`config.mk`:
```
export PLATFORM = ihp-sg13g2
export DESIGN_NAME = nasti_stream_fifo_flat
export DESIGN_NICKNAME = d
export VERILOG_FILES = /design/src/rtl/nasti_stream_pkg.sv /design/src/rtl/nasti_stream_channel.sv /design/src/rtl/nasti_stream_fifo_mem.sv /design/src/rtl/nasti_stream_fifo.sv /design/src/flat_wrapper.sv
export SDC_FILE = /design/constraint.sdc
export NUM_CORES = 1
export LEC_CHECK = 0
export BUFFER_PORTS_ARGS = -buffer_cell sg13g2_buf_2
export CORE_MARGIN = 24
export CORE_UTILIZATION = 50
export CTS_CLUSTER_SIZE = 8
export DETAILED_ROUTE_END_ITERATION = 16
export GPL_TIMING_DRIVEN = 0
export HOLD_SLACK_MARGIN = 0.02
export PLACE_DENSITY = 0.7
export SLEW_MARGIN = 30
export SYNTH_ARGS = -nofsm -noshare
export SYNTH_HDL_FRONTEND = slang
export SYNTH_SLANG_ARGS = --single-unit
```
`constraint.sdc`:
```
create_clock -name aclk -period 2.3 [get_ports aclk]
set_input_delay 0.115 -clock aclk [delete_from_list [all_inputs] [get_ports aclk]]
set_output_delay 0.115 -clock aclk [all_outputs]
set_load 0.005 [all_outputs]
```
`src/rtl/nasti_stream_pkg.sv`:
```
// Shared helpers for the NASTI-stream FIFO: ring pointer advance, level width
// and parameter sanity checks.
package nasti_stream_pkg;

    localparam int unsigned MIN_BUF_SIZE = 2;

    // Ring pointer advance that wraps for any depth, not just powers of two.
    function automatic int unsigned next_ptr(input int unsigned ptr, input int unsigned size);
        return (ptr + 1 >= size) ? 0 : ptr + 1;
    endfunction

    // Enough bits to hold every value 0..size inclusive.
    function automatic int unsigned level_width(input int unsigned size);
        return $clog2(size + 1);
    endfunction

    function automatic bit cfg_ok(input int unsigned buf_size,
                                  input int unsigned afull_thresh,
                                  input int unsigned aempty_thresh);
        return (buf_size >= MIN_BUF_SIZE) &&
               (afull_thresh <= buf_size) &&
               (aempty_thresh <= buf_size);
    endfunction

endpackage

```
`src/rtl/nasti_stream_channel.sv`:
```
// NASTI stream channel bundle: one valid/ready handshake carrying a beat.
interface nasti_stream_channel #(
    parameter int ID_WIDTH   = 1,
    parameter int DEST_WIDTH = 1,
    parameter int USER_WIDTH = 1,
    parameter int DATA_WIDTH = 64
);
    logic                      t_valid;
    logic                      t_ready;
    logic [DATA_WIDTH-1:0]     t_data;
    logic [DATA_WIDTH/8-1:0]   t_strb;
    logic [DATA_WIDTH/8-1:0]   t_keep;
    logic                      t_last;
    logic [ID_WIDTH-1:0]       t_id;
    logic [DEST_WIDTH-1:0]     t_dest;
    logic [USER_WIDTH-1:0]     t_user;

    modport master (
        output t_valid, t_data, t_strb, t_keep, t_last, t_id, t_dest, t_user,
        input  t_ready
    );

    modport slave (
        input  t_valid, t_data, t_strb, t_keep, t_last, t_id, t_dest, t_user,
        output t_ready
    );

endinterface

```
`src/rtl/nasti_stream_fifo_mem.sv`:
```
// Payload storage: DEPTH x WIDTH register array, one synchronous write port and
// one asynchronous read port so the head entry falls through to the output.
module nasti_stream_fifo_mem #(
    parameter  int DEPTH = 8,
    parameter  int WIDTH = 8,
    localparam int AW    = $clog2(DEPTH)
) (
    input  logic             clk,
    input  logic             we,
    input  logic [AW-1:0]    waddr,
    input  logic [WIDTH-1:0] wdata,
    input  logic [AW-1:0]    raddr,
    output logic [WIDTH-1:0] rdata
);

    logic [WIDTH-1:0] mem [DEPTH];

    // Contents need no reset: nothing is read before it has been written.
    always_ff @(posedge clk) begin
        if (we) begin
            mem[waddr] <= wdata;
        end
    end

    assign rdata = mem[raddr];

endmodule

```
`src/rtl/nasti_stream_fifo.sv`:
```
// Parametrised NASTI-stream FIFO: arbitrary depth ring, optional store-and-forward
// packet mode, fill level / packet count status and a synchronous flush.
module nasti_stream_fifo
    import nasti_stream_pkg::*;
#(
    parameter  int ID_WIDTH      = 1,
    parameter  int DEST_WIDTH    = 1,
    parameter  int USER_WIDTH    = 1,
    parameter  int DATA_WIDTH    = 64,
    parameter  int BUF_SIZE      = 8,
    parameter  int PACKET_MODE   = 0,
    parameter  int AFULL_THRESH  = BUF_SIZE - 1,
    parameter  int AEMPTY_THRESH = 1,
    localparam int LW            = level_width(BUF_SIZE)
) (
    input  logic                  aclk,
    input  logic                  areset,
    nasti_stream_channel.slave    src,
    nasti_stream_channel.master   dest,
    input  logic                  flush,
    output logic [LW-1:0]         level,
    output logic [LW-1:0]         pkt_count,
    output logic                  almost_full,
    output logic                  almost_empty
);

    localparam int PW        = $clog2(BUF_SIZE);
    localparam int SW        = DATA_WIDTH / 8;
    localparam int PAYLOAD_W = DATA_WIDTH + 2 * SW + 1 + ID_WIDTH + DEST_WIDTH + USER_WIDTH;
    localparam logic [LW-1:0] FULL_LEVEL = LW'(BUF_SIZE);

    if (!cfg_ok(BUF_SIZE, AFULL_THRESH, AEMPTY_THRESH)) begin : g_bad_cfg
        $error("nasti_stream_fifo: BUF_SIZE must be >= 2 and thresholds within 0..BUF_SIZE");
    end

    logic [PW-1:0]        wr_ptr;
    logic [PW-1:0]        rd_ptr;
    logic [PAYLOAD_W-1:0] wr_payload;
    logic [PAYLOAD_W-1:0] rd_payload;
    logic                 full;
    logic                 empty;
    logic                 release_ok;
    logic                 w_fire;
    logic                 r_fire;
    logic                 w_last;
    logic                 r_last;

    assign full  = (level == FULL_LEVEL);
    assign empty = (level == '0);

    // Handshake: a beat moves on an edge where valid and ready are both high.
    // ready never looks at the downstream ready, and valid never looks at the
    // upstream valid, so no combinational path crosses the FIFO.
    assign src.t_ready = !areset && !flush && !full;

    // In packet mode a beat is only offered once a whole packet is held, except
    // when the ring is full: then cut-through is the only way to make progress.
    assign release_ok  = (PACKET_MODE == 0) || (pkt_count != '0) || full;
    assign dest.t_valid = !flush && !empty && release_ok;

    assign w_fire = src.t_valid && src.t_ready;
    assign r_fire = dest.t_valid && dest.t_ready;
    assign w_last = w_fire && src.t_last;
    assign r_last = r_fire && dest.t_last;

    assign wr_payload = {src.t_data, src.t_strb, src.t_keep, src.t_last,
                         src.t_id, src.t_dest, src.t_user};
    assign {dest.t_data, dest.t_strb, dest.t_keep, dest.t_last,
            dest.t_id, dest.t_dest, dest.t_user} = rd_payload;

    nasti_stream_fifo_mem #(
        .DEPTH (BUF_SIZE),
        .WIDTH (PAYLOAD_W)
    ) u_mem (
        .clk   (aclk),
        .we    (w_fire),
        .waddr (wr_ptr),
        .wdata (wr_payload),
        .raddr (rd_ptr),
        .rdata (rd_payload)
    );

    always_ff @(posedge aclk or posedge areset) begin
        if (areset) begin
            wr_ptr    <= '0;
            rd_ptr    <= '0;
            level     <= '0;
            pkt_count <= '0;
        end else if (flush) begin
            wr_ptr    <= '0;
            rd_ptr    <= '0;
            level     <= '0;
            pkt_count <= '0;
        end else begin
            if (w_fire) begin
                wr_ptr <= PW'(next_ptr(32'(wr_ptr), BUF_SIZE));
            end
            if (r_fire) begin
                rd_ptr <= PW'(next_ptr(32'(rd_ptr), BUF_SIZE));
            end
            if (w_fire && !r_fire) begin
                level <= level + LW'(1);
            end else if (!w_fire && r_fire) begin
                level <= level - LW'(1);
            end
            if (w_last && !r_last) begin
                pkt_count <= pkt_count + LW'(1);
            end else if (!w_last && r_last) begin
                pkt_count <= pkt_count - LW'(1);
            end
        end
    end

    assign almost_full  = (level >= LW'(AFULL_THRESH));
    assign almost_empty = (level <= LW'(AEMPTY_THRESH));

endmodule

```
`src/flat_wrapper.sv`:
```
// flat-port wrapper written by rule: the top's interface ports become plain ports
module nasti_stream_fifo_flat import nasti_stream_pkg::*;
#(
    parameter  int ID_WIDTH      = 1,
    parameter  int DEST_WIDTH    = 1,
    parameter  int USER_WIDTH    = 1,
    parameter  int DATA_WIDTH    = 64,
    parameter  int BUF_SIZE      = 8,
    parameter  int PACKET_MODE   = 0,
    parameter  int AFULL_THRESH  = BUF_SIZE - 1,
    parameter  int AEMPTY_THRESH = 1,
    localparam int LW            = level_width(BUF_SIZE)
)
  (aclk, areset, flush, level, pkt_count, almost_full, almost_empty, src_t_valid, src_t_data, src_t_strb, src_t_keep, src_t_last, src_t_id, src_t_dest, src_t_user, src_t_ready, dest_t_valid, dest_t_data, dest_t_strb, dest_t_keep, dest_t_last, dest_t_id, dest_t_dest, dest_t_user, dest_t_ready);
  nasti_stream_channel #(.ID_WIDTH(ID_WIDTH), .DEST_WIDTH(DEST_WIDTH), .USER_WIDTH(USER_WIDTH), .DATA_WIDTH(DATA_WIDTH)) src_i ();
  nasti_stream_channel #(.ID_WIDTH(ID_WIDTH), .DEST_WIDTH(DEST_WIDTH), .USER_WIDTH(USER_WIDTH), .DATA_WIDTH(DATA_WIDTH)) dest_i ();
  input  logic aclk;
  input  logic areset;
  input  logic flush;
  output logic [LW-1:0] level;
  output logic [LW-1:0] pkt_count;
  output logic almost_full;
  output logic almost_empty;
  input wire logic [$bits(src_i.t_valid)-1:0] src_t_valid;
  input wire logic [$bits(src_i.t_data)-1:0] src_t_data;
  input wire logic [$bits(src_i.t_strb)-1:0] src_t_strb;
  input wire logic [$bits(src_i.t_keep)-1:0] src_t_keep;
  input wire logic [$bits(src_i.t_last)-1:0] src_t_last;
  input wire logic [$bits(src_i.t_id)-1:0] src_t_id;
  input wire logic [$bits(src_i.t_dest)-1:0] src_t_dest;
  input wire logic [$bits(src_i.t_user)-1:0] src_t_user;
  output wire logic [$bits(src_i.t_ready)-1:0] src_t_ready;
  output wire logic [$bits(dest_i.t_valid)-1:0] dest_t_valid;
  output wire logic [$bits(dest_i.t_data)-1:0] dest_t_data;
  output wire logic [$bits(dest_i.t_strb)-1:0] dest_t_strb;
  output wire logic [$bits(dest_i.t_keep)-1:0] dest_t_keep;
  output wire logic [$bits(dest_i.t_last)-1:0] dest_t_last;
  output wire logic [$bits(dest_i.t_id)-1:0] dest_t_id;
  output wire logic [$bits(dest_i.t_dest)-1:0] dest_t_dest;
  output wire logic [$bits(dest_i.t_user)-1:0] dest_t_user;
  input wire logic [$bits(dest_i.t_ready)-1:0] dest_t_ready;
  assign src_i.t_valid = src_t_valid;
  assign src_i.t_data = src_t_data;
  assign src_i.t_strb = src_t_strb;
  assign src_i.t_keep = src_t_keep;
  assign src_i.t_last = src_t_last;
  assign src_i.t_id = src_t_id;
  assign src_i.t_dest = src_t_dest;
  assign src_i.t_user = src_t_user;
  assign src_t_ready = src_i.t_ready;
  assign dest_t_valid = dest_i.t_valid;
  assign dest_t_data = dest_i.t_data;
  assign dest_t_strb = dest_i.t_strb;
  assign dest_t_keep = dest_i.t_keep;
  assign dest_t_last = dest_i.t_last;
  assign dest_t_id = dest_i.t_id;
  assign dest_t_dest = dest_i.t_dest;
  assign dest_t_user = dest_i.t_user;
  assign dest_i.t_ready = dest_t_ready;
  nasti_stream_fifo #(.ID_WIDTH(ID_WIDTH), .DEST_WIDTH(DEST_WIDTH), .USER_WIDTH(USER_WIDTH), .DATA_WIDTH(DATA_WIDTH), .BUF_SIZE(BUF_SIZE), .PACKET_MODE(PACKET_MODE), .AFULL_THRESH(AFULL_THRESH), .AEMPTY_THRESH(AEMPTY_THRESH)) u_core (.aclk(aclk), .areset(areset), .src(src_i), .dest(dest_i), .flush(flush), .level(level), .pkt_count(pkt_count), .almost_full(almost_full), .almost_empty(almost_empty));
endmodule
```
==> results of run 1 <==
## power groups by stage
stage	combinational [mW]	clock, mW	sequential [mW]
after CTS	2.54	10.8	17.5
after global placement	2.36	0	17.6
final	2.52	10.7	17.5
after floorplan	1.65	0	17.5
after global routing	2.75	11.2	17.5
after detailed placement	2.44	0	17.6
## area by class of cell
| class | instances | share of cell area (%) |
|---|---|---|
| Sequential cell | 686 | 47.5 |
| Multi-Input combinational cell | 1015 | 29.8 |
| Clock buffer | 113 | 7.25 |
| Tie cell | 672 | 6.89 |
| Timing Repair Buffer | 298 | 4.42 |
| Buffer | 228 | 4.10 |
| Inverter | 6 | 0.0462 |
| Clock inverter | 1 | 0.0103 |
## worst max path at each step
| stage | startpoint | end | slack (ns) | cells past startpoint |
|---|---|---|---|---|
| 6_report | flush | u_core.u_mem.mem[6][32] | 0.13 | 14 |
| 3_3_place_gp | u_core.rd_ptr[2] | dest_t_data[43] | 0.52 | 6 |
| 4_1_cts | u_core.rd_ptr[0] | dest_t_data[43] | 0.0005 | 7 |
| 5_1_grt | u_core.level[0] | u_core.u_mem.mem[6][70] | 0.005 | 13 |
| 3_5_place_dp | u_core.level[0] | u_core.u_mem.mem[3][45] | -0.55 | 14 |
| 2_1_floorplan | u_core.level[0] | u_core.u_mem.mem[3][23] | 1.0 | 10 |
## critical path, delay by kind of cell
kind	cells	cell delay [ns]
and+or+nand+nor	3	0.32
muxes	1	0.23
AOI/OAI and AO/OA	1	0.11
buffers and inverters	9	1.63
## synth_stat cells (all sizes together), types with 4 or more instances
master	instances
mux2	762
dfrbpq	686
buf	228
mux4	167
nor2	20
nand2	10
nor3	9
xor2	8
a21oi	6
inv	6
nand4	5
xnor2	4
## layout by cell type, fill, tap and decap left out, types with 4 or more instances in the layout
cell type,Yosys,routed
mux2_1,762,762
dfrbpq_1,686,686
tiehi,1,672
buf_1,124,203
buf_2,34,174
mux4_1,167,167
buf_16,8,121
dlygate4sd3_1,0,75
buf_8,47,48
nor2_1,19,19
buf_4,15,18
nand2_1,8,8
xor2_1,8,8
nor3_1,7,7
inv_1,6,6
nand4_1,5,5
a21oi_1,5,5
xnor2_1,4,4
## flip-flops by register name, indices dropped and copies added (netlist names)
name and count:
u_core.wr_ptr 3, u_core.u_mem.mem 672, u_core.level 4, u_core.pkt_count 4, u_core.rd_ptr 3
## per-stage QoR
stage	hold WS [ns]	instances	utilization, %	area (sq um)
final	0.0771	3019	62.0	70700
after global routing	0.0221	3019	62.0	70700
after detailed placement	0.229	2828	56.3	64300
after floorplan	0.227	2607	-	62500
after CTS	0.0204	3011	61.8	70600
after global placement	0.237	2705	55.5	63400
## cell families (layout without fill, tap and decap cells)
family,count (synthesis),in the layout,share of synthesized area (%)
xor gates and xnor gates,12,12,0.302
buffers and inverters,234,646,5.09
AOI/OAI and AO/OA,11,11,0.202
DFF,686,686,58.3
muxes,929,929,35.0
and+or+nand+nor,63,63,1.00
other,1,672,0.0126
## metal layers
| metal | wire length [um] | up-vias | track usage, % |
|---|---|---|---|
| Metal1 | - | 9322 | - |
| Metal2 | 60100 | 8251 | 23.2 |
| Metal3 | 49900 | 152 | 15.7 |
| Metal4 | 1320 | 0 | 0.208 |
| Metal5 | 0 | - | 0 |
## repair_timing
item | in CTS | in global routing
pin swaps | 1 | 1
resized for setup | 28 | 23
hold buffers | 68 | 7
endpoints found under the setup margin | 306 | 170
endpoints found under the hold margin | 331 | 12
setup buffers | 1 | 1
==> impl_metrics.json, run 1 <==
{
  "run_status": "finished with violations",
  "violations": "max-fanout violations",
  "track_usage_pct": 9.61,
  "vias": 17725,
  "synth_ff_type": "dfrbpq_1",
  "antenna_found_initial": 0,
  "cts_sinks": 686,
  "rr_startpoint": "u_core.level[0]",
  "cts_tree": "done",
  "grt_max_degree": 17,
  "die_x_um": 387,
  "drv_cap": 0,
  "relSlewSlack_pct": 79.1,
  "final-seq-area_sq_um": 33600,
  "fill_cells": 5090,
  "path_clk_slew_ns": 0.02,
  "whs_path_depth": 2,
  "setup_ws_ns": 0.128,
  "pin_count": 185,
  "synthTopCellsByArea": "dfrbpq_1, mux2_1, mux4_1",
  "drt_wl_total_mm": 111,
  "peakVddDrop_mv": 5.29,
  "min-delay-start": "src_t_data[22]",
  "multi_input_area_sq_um": 21100,
  "p_int_mw": 25.8,
  "critPathArrivalTime_ns": 2.40,
  "place_ws_ns": -0.548,
  "power_mw": 30.7,
  "clk_path_buf_depth": 3,
  "yosysWarnings": 1,
  "crit_required_ns": 2.53,
  "crit_type": "input pin to flop",
  "final_hold_viol_count": 0,
  "cts_max_level": 4,
  "finalSetupViolations": 0,
  "cp_slowest_cell": "dlygate4sd3_1",
  "max_freq_mhz": 460,
  "p_per_area_nw_per_um2": 434,
  "fin_crit_sh_pct": 94.4,
  "num_antenna_cells": 0,
  "drive_above_1_share_pct": 12.2,
  "drc": 0,
  "yosysTopAreaCellShare_pct": 58.3,
  "timing.critical_path.slowest_cell_delay_ns": 0.41,
  "worst_path_most_repeated_cell": "buf_8",
  "dieArea_sq_um": 150000,
  "path_cells": "dlygate4sd3_1 -> buf_16 -> buf_1 -> or2_1 -> a21oi_2 -> buf_8 -> nand2_2 -> nor3_1 -> buf_2 -> buf_8 -> buf_2 -> buf_8 -> buf_1 -> mux2_1",
  "area_delta_synth_final_pct": 22.8,
  "grt_pass1_vias": 20081,
  "synth.distinct_cells": 35,
  "rows": 89,
  "overflow": 0,
  "coreArea_sq_um": 114000,
  "n_tap_cell": 0,
  "drv_fanout": 1,
  "start_util_pct": 50.5,
  "p_leak_nw": 3290,
  "synth_seq_cells": 686,
  "finalSetupTns_ns": 0,
  "seqPwrFrac_pct": 56.9,
  "wl_per_cell_um": 36.9,
  "netSwitchingPower_mw": 4.90,
  "synth.largest_area_cell": "dfrbpq_1",
  "tightest_slew_ns": 0.523,
  "port_buffers": 98,
  "die_height_um": 387,
  "rsz0062_at_grt": "false",
  "hold_class": "input pin to flop",
  "netlist_area_sq_um": 57600,
  "clkPwrFrac_pct": 34.9,
  "synth_seq_area_share_pct": 58.3,
  "numCtsBuffers": 103,
  "final_max_slew_viol_count": 0,
  "r2r_setup_slack_ns": 0.15,
  "gp_congestion": 0.509,
  "netlist_instances": 1936,
  "reg2reg_to": "u_core.u_mem.mem[6][32]",
  "post-route-min-period_ns": 2.17,
  "netSwitchingFraction_pct": 16.0,
  "clock_skew_ns": 0.00576,
  "viasPerCell": 5.87,
  "antenna_left": 0,
  "cp-start-kind": "input pin",
  "cts_root_buffer": "buf_16",
  "hpwlAfterDp_mm": 83.1,
  "whs_endpoint": "u_core.u_mem.mem[2][42]",
  "drt-pass1-iter-count": 5,
  "end_kind": "flop",
  "grt_pass1_wl_mm": 164,
  "synth_area_per_cell_sq_um": 29.8,
  "drt_iter0_markers": 681,
  "r2r_cells": 13,
  "fin_nets": 3099,
  "power_frac_comb_pct": 8.2,
  "critPathMaxFanout": 8,
  "clkLatencyLatePin_ns": 0.35
}
Power figures use the tool's default switching activity.
==> inputs of run 2 (changes only) <==
--- a/config.mk
+++ b/config.mk
@@ -10,7 +10,6 @@
 export CORE_UTILIZATION = 50
 export CTS_CLUSTER_SIZE = 8
 export DETAILED_ROUTE_END_ITERATION = 16
-export GPL_TIMING_DRIVEN = 0
 export HOLD_SLACK_MARGIN = 0.02
 export PLACE_DENSITY = 0.7
 export SLEW_MARGIN = 30
==> constraint.sdc (replaced) <==
create_clock -name aclk -period 2.3 [get_ports aclk]
set_input_delay 0.23 -clock aclk [delete_from_list [all_inputs] [get_ports aclk]]
set_output_delay 0.23 -clock aclk [all_outputs]
set_load 0.005 [all_outputs]
==> run 2 against run 1 <==
The run still ends with max-fanout violations unresolved. Via count is 4.0% lower. Largest power group unchanged. Critical endpoint is now dest_t_id. Largest cell class unchanged. Global-route usage shrank 1.1 points. Sequential share of layout area grew 1.8 points. Fmax is 3.3% higher.
==> impl_metrics.json, run 2 (same netlist as run 1, synthesis figures left out) <==
{
  "cts_tree": "done",
  "num_antenna_cells": 0,
  "clkPwrFrac_pct": 35.0,
  "path_cells": "buf_2 -> buf_1 -> mux4_1 -> mux2_1 -> buf_2",
  "clk_path_buf_depth": 3,
  "clkLatencyLatePin_ns": 0.35,
  "timing.critical_path.slowest_cell_delay_ns": 0.39,
  "cts_max_level": 4,
  "drv_fanout": 1,
  "final_common_cell": "mux2_1",
  "vias": 17018,
  "die_x_um": 387,
  "reg2reg_to": "u_core.u_mem.mem[1][40]",
  "wl_per_cell_um": 33.9,
  "clock_skew_ns": 0.0134,
  "netSwitchingFraction_pct": 15.8,
  "drt_iter0_markers": 513,
  "route.metal3.wl_mm": 45.4,
  "p_per_area_nw_per_um2": 448,
  "fin_nets": 2974,
  "gp_congestion": 0.508,
  "port_buffers": 184,
  "hpwlAfterDp_mm": 73.2,
  "drt_wl_total_mm": 98.2,
  "cp-start-kind": "flop",
  "worst_path_most_repeated_cell": "buf_2",
  "max_freq_mhz": 476,
  "place_ws_ns": 0.494,
  "area_delta_synth_final_pct": 18.4,
  "rsz0062_at_grt": "false",
  "seqPwrFrac_pct": 57.3,
  "p_leak_nw": 3370,
  "n_tap_cell": 0,
  "relSlewSlack_pct": 82.3,
  "die_height_um": 387,
  "drv_cap": 0,
  "placed_cells": 2780,
  "final_max_slew_viol_count": 0,
  "netSwitchingPower_mw": 4.84,
  "whs_endpoint": "u_core.u_mem.mem[7][12]",
  "overflow": 0,
  "reg_top3": "u_core.u_mem.mem (672), u_core.level (4), u_core.pkt_count (4)",
  "fin_crit_sh_pct": 91.4,
  "cts_hold_buf": 0,
  "grt_pass1_vias": 19647,
  "setup_ws_ns": 0.197,
  "peakVddDrop_mv": 6.22,
  "start_util_pct": 50.5,
  "post-route-min-period_ns": 2.10,
  "pin_count": 185,
  "largest_reg_flops": 672,
  "power_frac_comb_pct": 7.8,
  "crit_type": "flop to output pin",
  "coreArea_sq_um": 114000,
  "finalSetupTns_ns": 0,
  "layout_common_cells": "mux2_1, dfrbpq_1, tiehi",
  "cts_sinks": 686,
  "viasPerCell": 5.88,
  "final_hold_viol_count": 0,
  "finalSetupViolations": 0,
  "run_status": "finished with violations",
  "crit_required_ns": 2.07,
  "antenna_left": 0,
  "whs_path_depth": 2,
  "violations": "max-fanout violations",
  "cts_root_buffer": "buf_16",
  "min-delay-start": "src_t_strb[0]",
  "drc": 0,
  "top_register": "u_core.u_mem.mem",
  "grt_max_degree": 17,
  "antenna_found_initial": 0,
  "fin_cells": 2894,
  "rows": 89,
  "dieArea_sq_um": 150000,
  "drive_above_1_share_pct": 12.3,
  "critPathBufInv": 3,
  "cp_slowest_cell": "buf_1",
  "wl_metal4_um": 586,
  "rr_startpoint": "u_core.level[2]",
  "path_delay_family": "buffers and inverters",
  "p_int_mw": 25.7,
  "critPathArrivalTime_ns": 1.87,
  "path_clk_slew_ns": 0.02,
  "hold_class": "input pin to flop",
  "track_usage_pct": 8.49,
  "tightest_slew_ns": 0.444,
  "r2r_cells": 7,
  "wl_metal2_mm": 52.2,
  "critPathMaxFanout": 8,
  "numCtsBuffers": 103,
  "grt_pass1_wl_mm": 149,
  "end_kind": "output pin",
  "r2r_setup_slack_ns": 0.56,
  "drt-pass1-iter-count": 4
}
run 2: cell types whose count changed in the layout (fill, tap and decap cells not counted), sizes merged:
cell and change:
dlygate4sd3 -75, buf -50
run 2: final cells by class:
cell class | count | area (sq um)
fillers | 5304 | 46000
flip-flops and latches | 686 | 33600
multi-input cells | 1015 | 21100
clock buffers | 113 | 5130
tie cells | 672 | 4880
repair buffers | 401 | 3470
inverters | 6 | 32.7
clock inverters | 1 | 7.26
run 2: what timing repair did:
action | in CTS | in global routing
setup endpoints to repair | 0 | 2
gates resized for setup | 0 | 1
setup buffers | 0 | 0
run 2: routing by layer:
| layer | track usage (%) | vias to the layer above | share of wire (%) |
|---|---|---|---|
| Metal1 | - | 9061 | - |
| Metal2 | 20.0 | 7871 | 53 |
| Metal3 | 14.4 | 82 | 46 |
| Metal4 | 0 | 4 | 0.60 |
| Metal5 | 0 | - | 0.016 |
run 2: through the flow:
stage	hold WS [ns]	utilization [%]	area [sq um]	power, mW
after global routing	0.0460	59.7	68200	31.4
after floorplan	0.289	-	62500	19.2
after detailed placement	0.309	55.2	63000	20.0
after CTS	0.0340	59.7	68200	30.7
final	0.131	59.7	68200	30.6
after global placement	0.305	55.2	63000	20.0
run 2: worst max path at each step:
stage,from,endpoint,slack [ns],cells after the start
finish,u_core.rd_ptr[2],dest_t_id,0.20,5
global route,u_core.rd_ptr[0],dest_t_data[38],0.007,6
CTS,u_core.rd_ptr[0],dest_t_dest,0.10,5
detailed placement,flush,u_core.u_mem.mem[3][46],0.49,8
global placement,flush,u_core.u_mem.mem[3][48],0.48,8
floorplan,flush,u_core.u_mem.mem[3][23],0.93,10
run 2: power groups by stage:
| stage | combinational (mW) | sequential [mW] | clock, mW |
|---|---|---|---|
| final | 2.38 | 17.5 | 10.7 |
| after global placement | 2.37 | 17.6 | 0 |
| after detailed placement | 2.40 | 17.6 | 0 |
| after CTS | 2.42 | 17.5 | 10.8 |
| after global routing | 2.62 | 17.6 | 11.2 |
| after floorplan | 1.65 | 17.5 | 0 |
